==> config.mk <==
export PLATFORM = asap7
export DESIGN_NAME = mul_div_unit_flat
export DESIGN_NICKNAME = d
export VERILOG_FILES = /design/src/rtl/mdu_pkg.sv /design/src/rtl/mul_div_unit_if.sv /design/src/rtl/div_core.sv /design/src/rtl/mul_div_unit.sv /design/src/flat_wrapper.sv
export SDC_FILE = /design/constraint.sdc
export NUM_CORES = 2
export LEC_CHECK = 0
export BUFFER_PORTS_ARGS = -buffer_cell BUFx2_ASAP7_75t_R
export CORE_MARGIN = 2
export CORE_UTILIZATION = 65
export CORNER = TC
export DETAILED_ROUTE_END_ITERATION = 7
export PLACE_DENSITY = 0.94
export SYNTH_ARGS = -nofsm -noshare
export SYNTH_HDL_FRONTEND = slang
export SYNTH_HIERARCHICAL = 1
export SYNTH_MINIMUM_KEEP_SIZE = 0
export SYNTH_SLANG_ARGS = --single-unit
==> constraint.sdc <==
# times in ps, capacitances in fF
create_clock -name clk -period 1570 [get_ports clk]
set_input_delay 314 -clock clk [delete_from_list [all_inputs] [get_ports clk]]
set_output_delay 314 -clock clk [all_outputs]
set_load 10 [all_outputs]
==> src/rtl/mdu_pkg.sv <==
// Shared definitions for the multiply/divide unit: op encodings, FSM states,
// datapath width, divider iteration count and two's complement helpers.
package mdu_pkg;

  localparam int XLEN       = 32;
  localparam int DIV_CYCLES = 32;

  typedef enum logic [1:0] {
    OP_MULT  = 2'b00,
    OP_MULTU = 2'b01,
    OP_DIV   = 2'b10,
    OP_DIVU  = 2'b11
  } op_e;

  typedef enum logic [1:0] {
    ST_IDLE = 2'b00,
    ST_MUL  = 2'b01,
    ST_DIV  = 2'b10,
    ST_DONE = 2'b11
  } state_e;

  // Two's complement negation of a full-width value.
  function automatic logic [XLEN-1:0] neg_val(input logic [XLEN-1:0] v);
    return ~v + {{(XLEN-1){1'b0}}, 1'b1};
  endfunction

  // Magnitude of v when treated as signed, otherwise v unchanged.
  // The most negative value maps onto itself, which is its correct unsigned magnitude.
  function automatic logic [XLEN-1:0] abs_val(input logic [XLEN-1:0] v, input logic is_signed);
    logic [XLEN-1:0] r;
    if (is_signed && v[XLEN-1]) begin
      r = neg_val(v);
    end else begin
      r = v;
    end
    return r;
  endfunction

endpackage

==> src/rtl/mul_div_unit_if.sv <==
// EX-side request/response bundle between the pipeline and the multiply/divide unit.
interface mul_div_unit_if;
  import mdu_pkg::*;

  logic            start;
  logic [1:0]      op;
  logic [XLEN-1:0] src_a;
  logic [XLEN-1:0] src_b;
  logic            cancel;
  logic            busy;
  logic            done;
  logic [1:0]      hi_wen;
  logic [1:0]      lo_wen;
  logic [XLEN-1:0] hi_wdata;
  logic [XLEN-1:0] lo_wdata;

  modport master (
    output start, op, src_a, src_b, cancel,
    input  busy, done, hi_wen, lo_wen, hi_wdata, lo_wdata
  );

  modport slave (
    input  start, op, src_a, src_b, cancel,
    output busy, done, hi_wen, lo_wen, hi_wdata, lo_wdata
  );

endinterface

==> src/rtl/div_core.sv <==
// Unsigned radix-2 restoring divider: one quotient bit per step, the dividend
// shifts out of the quotient register as quotient bits shift in.
module div_core
  import mdu_pkg::*;
#(
  parameter int W      = XLEN,
  parameter int CYCLES = mdu_pkg::DIV_CYCLES
) (
  input  logic         clk,
  input  logic         resetn,
  input  logic         load_i,
  input  logic         step_i,
  input  logic [W-1:0] dividend_i,
  input  logic [W-1:0] divisor_i,
  output logic [W-1:0] quot_o,
  output logic [W-1:0] rem_o,
  output logic         last_o
);

  localparam int CW = $clog2(CYCLES);

  logic [W-1:0]  quot_q, quot_d;
  logic [W-1:0]  rem_q, rem_d;
  logic [W-1:0]  dvs_q, dvs_d;
  logic [CW-1:0] cnt_q, cnt_d;
  logic [W:0]    rem_sh_s;
  logic [W:0]    diff_s;

  // Load operands, or perform one shift-subtract-restore step on the 33-bit partial remainder.
  always_comb begin
    rem_sh_s = {rem_q, quot_q[W-1]};
    diff_s   = rem_sh_s - {1'b0, dvs_q};
    quot_d   = quot_q;
    rem_d    = rem_q;
    dvs_d    = dvs_q;
    cnt_d    = cnt_q;
    if (load_i) begin
      quot_d = dividend_i;
      rem_d  = {W{1'b0}};
      dvs_d  = divisor_i;
      cnt_d  = {CW{1'b0}};
    end else if (step_i) begin
      if (!diff_s[W]) begin
        rem_d  = diff_s[W-1:0];
        quot_d = {quot_q[W-2:0], 1'b1};
      end else begin
        rem_d  = rem_sh_s[W-1:0];
        quot_d = {quot_q[W-2:0], 1'b0};
      end
      cnt_d = cnt_q + {{(CW-1){1'b0}}, 1'b1};
    end else begin
      cnt_d = cnt_q;
    end
  end

  // Divider state registers.
  always_ff @(posedge clk or negedge resetn) begin
    if (!resetn) begin
      quot_q <= {W{1'b0}};
      rem_q  <= {W{1'b0}};
      dvs_q  <= {W{1'b0}};
      cnt_q  <= {CW{1'b0}};
    end else begin
      quot_q <= quot_d;
      rem_q  <= rem_d;
      dvs_q  <= dvs_d;
      cnt_q  <= cnt_d;
    end
  end

  assign quot_o = quot_q;
  assign rem_o  = rem_q;
  assign last_o = (cnt_q == CW'(CYCLES - 1));

endmodule

==> src/rtl/mul_div_unit.sv <==
// HI/LO producer: MULT/MULTU in one compute cycle, DIV/DIVU through the
// iterative divider, with sign handling and registered HI/LO write port.
module mul_div_unit
  import mdu_pkg::*;
#(
  parameter int DATA_WIDTH = XLEN,
  parameter int DIV_CYCLES = mdu_pkg::DIV_CYCLES
) (
  input  logic          clk,
  input  logic          resetn,
  mul_div_unit_if.slave bus
);

  localparam int DW = DATA_WIDTH;

  state_e          state_q, state_d;
  logic [1:0]      op_q;
  logic [DW-1:0]   a_q, b_q;
  logic [2*DW-1:0] a_ext_s, b_ext_s, prod_s, prod_q;
  logic            accept_s, wr_s, div_load_s, div_step_s, div_last_s;
  logic [DW-1:0]   dvd_s, dvs_s, quot_s, rem_s, hi_res_s, lo_res_s;
  logic            busy_q, done_q;
  logic [1:0]      hi_wen_q, lo_wen_q;
  logic [DW-1:0]   hi_q, lo_q;

  // busy_q also covers the output cycle, when the FSM is already back in IDLE.
  assign accept_s   = (state_q == ST_IDLE) && !busy_q && bus.start && !bus.cancel;
  assign div_load_s = accept_s && bus.op[1];
  assign div_step_s = (state_q == ST_DIV) && !bus.cancel;
  assign wr_s       = (state_q == ST_DONE) && !bus.cancel;
  assign dvd_s      = abs_val(bus.src_a, bus.op == OP_DIV);
  assign dvs_s      = abs_val(bus.src_b, bus.op == OP_DIV);

  div_core #(.W(DW), .CYCLES(DIV_CYCLES)) u_div (
    .clk        (clk),
    .resetn     (resetn),
    .load_i     (div_load_s),
    .step_i     (div_step_s),
    .dividend_i (dvd_s),
    .divisor_i  (dvs_s),
    .quot_o     (quot_s),
    .rem_o      (rem_s),
    .last_o     (div_last_s)
  );

  // FSM state register.
  always_ff @(posedge clk or negedge resetn) begin
    if (!resetn) begin
      state_q <= ST_IDLE;
    end else begin
      state_q <= state_d;
    end
  end

  // Latch op and raw operands on acceptance; later input changes are ignored.
  always_ff @(posedge clk or negedge resetn) begin
    if (!resetn) begin
      op_q <= 2'b00;
      a_q  <= {DW{1'b0}};
      b_q  <= {DW{1'b0}};
    end else if (accept_s) begin
      op_q <= bus.op;
      a_q  <= bus.src_a;
      b_q  <= bus.src_b;
    end
  end

  // Sign- or zero-extend to 64 bits so one multiplier serves both MULT and MULTU.
  always_comb begin
    a_ext_s = {{DW{(op_q == OP_MULT) & a_q[DW-1]}}, a_q};
    b_ext_s = {{DW{(op_q == OP_MULT) & b_q[DW-1]}}, b_q};
    prod_s  = a_ext_s * b_ext_s;
  end

  // Product register, loaded during the MUL cycle.
  always_ff @(posedge clk or negedge resetn) begin
    if (!resetn) begin
      prod_q <= {(2*DW){1'b0}};
    end else if (state_q == ST_MUL) begin
      prod_q <= prod_s;
    end
  end

  // Next-state logic; cancel returns to IDLE from any active state.
  always_comb begin
    state_d = state_q;
    case (state_q)
      ST_IDLE: begin
        if (accept_s) begin
          state_d = bus.op[1] ? ST_DIV : ST_MUL;
        end else begin
          state_d = ST_IDLE;
        end
      end
      ST_MUL: begin
        if (bus.cancel) begin
          state_d = ST_IDLE;
        end else begin
          state_d = ST_DONE;
        end
      end
      ST_DIV: begin
        if (bus.cancel) begin
          state_d = ST_IDLE;
        end else if (div_last_s) begin
          state_d = ST_DONE;
        end else begin
          state_d = ST_DIV;
        end
      end
      ST_DONE: state_d = ST_IDLE;
      default: state_d = ST_IDLE;
    endcase
  end

  // Result select and DIV sign fix-up; a zero divisor bypasses the fix-up entirely.
  always_comb begin
    hi_res_s = prod_q[2*DW-1:DW];
    lo_res_s = prod_q[DW-1:0];
    if (op_q[1]) begin
      if (b_q == {DW{1'b0}}) begin
        lo_res_s = {DW{1'b1}};
        hi_res_s = a_q;
      end else if (op_q == OP_DIV) begin
        lo_res_s = (a_q[DW-1] ^ b_q[DW-1]) ? neg_val(quot_s) : quot_s;
        hi_res_s = a_q[DW-1] ? neg_val(rem_s) : rem_s;
      end else begin
        lo_res_s = quot_s;
        hi_res_s = rem_s;
      end
    end else begin
      hi_res_s = prod_q[2*DW-1:DW];
      lo_res_s = prod_q[DW-1:0];
    end
  end

  // Registered outputs: done/wen pulse for one cycle, data holds the last result.
  always_ff @(posedge clk or negedge resetn) begin
    if (!resetn) begin
      busy_q   <= 1'b0;
      done_q   <= 1'b0;
      hi_wen_q <= 2'b00;
      lo_wen_q <= 2'b00;
      hi_q     <= {DW{1'b0}};
      lo_q     <= {DW{1'b0}};
    end else begin
      busy_q   <= (state_d != ST_IDLE) || wr_s;
      done_q   <= wr_s;
      hi_wen_q <= wr_s ? 2'b11 : 2'b00;
      lo_wen_q <= wr_s ? 2'b11 : 2'b00;
      if (wr_s) begin
        hi_q <= hi_res_s;
        lo_q <= lo_res_s;
      end
    end
  end

  assign bus.busy     = busy_q;
  assign bus.done     = done_q;
  assign bus.hi_wen   = hi_wen_q;
  assign bus.lo_wen   = lo_wen_q;
  assign bus.hi_wdata = hi_q;
  assign bus.lo_wdata = lo_q;

endmodule
==> src/flat_wrapper.sv <==
// flat-port wrapper written by rule: the top's interface ports become plain ports
module mul_div_unit_flat import mdu_pkg::*;
#(
  parameter int DATA_WIDTH = XLEN,
  parameter int DIV_CYCLES = mdu_pkg::DIV_CYCLES
)
  (clk, resetn, bus_start, bus_op, bus_src_a, bus_src_b, bus_cancel, bus_busy, bus_done, bus_hi_wen, bus_lo_wen, bus_hi_wdata, bus_lo_wdata);
  mul_div_unit_if bus_i ();
  input  logic clk;
  input  logic resetn;
  input wire logic [$bits(bus_i.start)-1:0] bus_start;
  input wire logic [$bits(bus_i.op)-1:0] bus_op;
  input wire logic [$bits(bus_i.src_a)-1:0] bus_src_a;
  input wire logic [$bits(bus_i.src_b)-1:0] bus_src_b;
  input wire logic [$bits(bus_i.cancel)-1:0] bus_cancel;
  output wire logic [$bits(bus_i.busy)-1:0] bus_busy;
  output wire logic [$bits(bus_i.done)-1:0] bus_done;
  output wire logic [$bits(bus_i.hi_wen)-1:0] bus_hi_wen;
  output wire logic [$bits(bus_i.lo_wen)-1:0] bus_lo_wen;
  output wire logic [$bits(bus_i.hi_wdata)-1:0] bus_hi_wdata;
  output wire logic [$bits(bus_i.lo_wdata)-1:0] bus_lo_wdata;
  assign bus_i.start = bus_start;
  assign bus_i.op = bus_op;
  assign bus_i.src_a = bus_src_a;
  assign bus_i.src_b = bus_src_b;
  assign bus_i.cancel = bus_cancel;
  assign bus_busy = bus_i.busy;
  assign bus_done = bus_i.done;
  assign bus_hi_wen = bus_i.hi_wen;
  assign bus_lo_wen = bus_i.lo_wen;
  assign bus_hi_wdata = bus_i.hi_wdata;
  assign bus_lo_wdata = bus_i.lo_wdata;
  mul_div_unit #(.DATA_WIDTH(DATA_WIDTH), .DIV_CYCLES(DIV_CYCLES)) u_core (.clk(clk), .resetn(resetn), .bus(bus_i));
endmodule
==> out/qor.yml <==
critPathMaxStageDelay_ps: 158
grt_max_degree: 168
clk_latency_ps: 90
cts.sink_count: 299
post_cts_resized: 0
cp.arrival_ps: 1515
synthTopCellsByArea: "FAx1 (25%), DFFASRHQNx1 (14%), NOR2x1 (12%), INVx1 (10%), XNOR2x2 (6.9%)"
wirelength_mm: 21.4
hold_violations: 0
dieWidth_um: 39.8
worstPathRequired_ps: 1640
ys.warnings.count: 34
hpwlAfterDp_mm: 17.0
ant_nets: 0
ys_seq_area_share_pct: 13.6
async_reset_ff_share_pct: 100
start_util_pct: 65.9
vias: 61900
violations: "slew limit"
postCtsHoldBufs: 0
maxCapViolCount: 0
synthFlopType: "DFFASRHQNx1"
num_antenna_cells: 0
globalplace.congestion: 0.660
worst_pin_slew_ps: 331
area_growth_pct: 2.30
layout_commonest_cell: "INVx1"
tns_ps: 0
rsz0062_at_grt: "no"
cts_buffer_depth: 3
io_pins: 140
slowest_stage: "FAx1"
outcome: "complete, but fails checks"
cts_setup_buffers: 0
netlist_area_um2: 832
synth_area_leader_cell: "FAx1"
yosysUniqueCellTypes: 46
slew_headroom_pct: -3.29
coreArea_mm2: 0.00126
finalCritPeriodShare_pct: 92.0
portBuffers: 139
setup_violations: 0
cts_inserted_buffers: 17
cts_tree: "done"
skew_ps: 10.8
drc: 0
grt_pass1_wl_mm: 32.5
max_freq_mhz: 692
dieArea_mm2: 0.00158
crit_type: "flip-flop to flip-flop"
finalCriticalPeriod_ps: 1445
final_util_pct: 67.4
crit_fanout: 24
cts_root_buffer: "BUFx8"
startpoint_type: "flip-flop"
cts.clk_slew.worst_paths_ps: 21
grt_overflow: 0
synth_seq_cells: 299
hold_class: "flip-flop to flip-flop"
synth_top_area_share_pct: 25.1
layout_common_cells: "INVx1 (1991), NOR2x1 (1114), FAx1 (1023)"
layout.cells.non_filler: 7889
synthCells: 7411
routedWlPerCell_um: 2.72
die_h_um: 39.8
nNetsFinal: 8644
slew_violations: 25
grt_pass1_vias: 59147
vias_per_cell: 7.85
row_count: 131
track_usage_pct: 16.1
synth_area_per_cell_um2: 0.112
drtPass1Iterations: 8
htree_num_levels: 1
first_iter_violations: 1932
worst_setup_path_end_kind: "flip-flop"
dp_cells: 7859
drive_gt1_share_pct: 23.3
fillers: 4754
cpMostUsedCell: "INVx1"
==> synthesized netlist by cell type (20+ instances only) <==
cell type and count:
AOI21x1 45, OAI21x1 66, AO21x1 250, AND2x2 242, AND4x1 43, FAx1 1023, OA21x2 164, OR4x1 20
DFFASRHQNx1 299, MAJx2 178, NAND2x1 255, BUFx2 403, OR2x2 176, XNOR2x2 356, INVx1 1993, AO221x1 59
XOR2x2 241, OA211x2 100, OR3x1 150, AND3x1 115, NOR2x1 1114
==> cell families after synthesis <==
family,count (synthesis),synth area share (%)
compound gates,743,9.81
xor+xnor,602,11.6
fa+ha+maj,1201,27.9
buf+inv,2419,14.2
flops,299,13.6
other cells,2,0.0105
simple gates,2145,22.8
==> layer usage <==
| metal | vias up | GRT usage (%) | wire (um) |
|---|---|---|---|
| M3 | 7784 | 33.8 | 10700 |
| M4 | 931 | 6.73 | 4580 |
| M2 | 33665 | 32.9 | 4740 |
| M6 | 8 | 0 | 62 |
| M5 | 58 | 5.67 | 1300 |
| M7 | - | 0.0315 | 14 |
| M1 | 19454 | - | - |
==> sequential cells by signal, summed over array words and instances (netlist names) <==
signal	flops
u_core/u_div/rem_o	32
u_core/b_q	32
u_core/prod_q	64
u_core/u_div/dvs_q	32
u_core/u_div/cnt_q	5
u_core/a_q	32
u_core/bus.lo_wdata	32
u_core/bus.hi_wen	1
u_core/bus.hi_wdata	32
u_core/state_q	2
u_core/u_div/quot_o	32
u_core/bus.busy	1
u_core/op_q	2
==> per-stage QoR <==
stage          setup WS [ps]  hold slack [ps]  area [um2]
2_1_floorplan            277             54.8         845
3_3_place_gp             173             56.5         844
3_5_place_dp             148             57.4         844
4_1_cts                  141             56.8         851
5_1_grt                 81.1             57.5         851
6_report                 125             56.1         851
==> worst paths after layout <==
path / startpoint / endpoint / cells after the start / slack, ps
worst max-delay path: u_core/op_q[0]$_DFFE_PN0P_ / u_core/prod_q[62]$_DFFE_PN0P_ / 27 / 125
worst min-delay path: u_core/bus.lo_wdata[16]$_DFFE_PN0P_ / u_core/bus.lo_wdata[16]$_DFFE_PN0P_ / 1 / 56
worst max register to register: u_core/op_q[0]$_DFFE_PN0P_ / u_core/prod_q[62]$_DFFE_PN0P_ / 27 / 125
worst min register to register: u_core/bus.lo_wdata[16]$_DFFE_PN0P_ / u_core/bus.lo_wdata[16]$_DFFE_PN0P_ / 1 / 56
max in group asynchronous: resetn / u_core/b_q[15]$_DFFE_PN0P_ / 3 / 1078
min in group asynchronous: resetn / u_core/u_div/cnt_q[2]$_DFFE_PN0P_ / 1 / 237
==> worst max-delay path, delay by kind of cell (launching register included) <==
kind                     cells  cell delay (ps)
AO/OA/AOI/OAI                5              175
XOR/XNOR                     4              168
adder cells (fa/ha/maj)      5              482
buffers and inverters        8              310
flip-flops                   1               90
AND/OR/NAND/NOR              5              178
==> final cells by class <==
class | count | area, um2 | area share [%]
clock buffer | 23 | 5.72 | 0.671
sequential | 299 | 113 | 13.3
tie | 299 | 13.1 | 1.54
timing repair buffer | 235 | 20.4 | 2.39
tap | 328 | 9.56 | 1.12
clock inverter | 6 | 0.787 | 0.0925
multi-input combinational | 4691 | 600 | 70.5
inverter | 2008 | 88.1 | 10.3
Power is not shown: default switching activity piles up to over one toggle a cycle in this logic, so the estimate is an artifact.
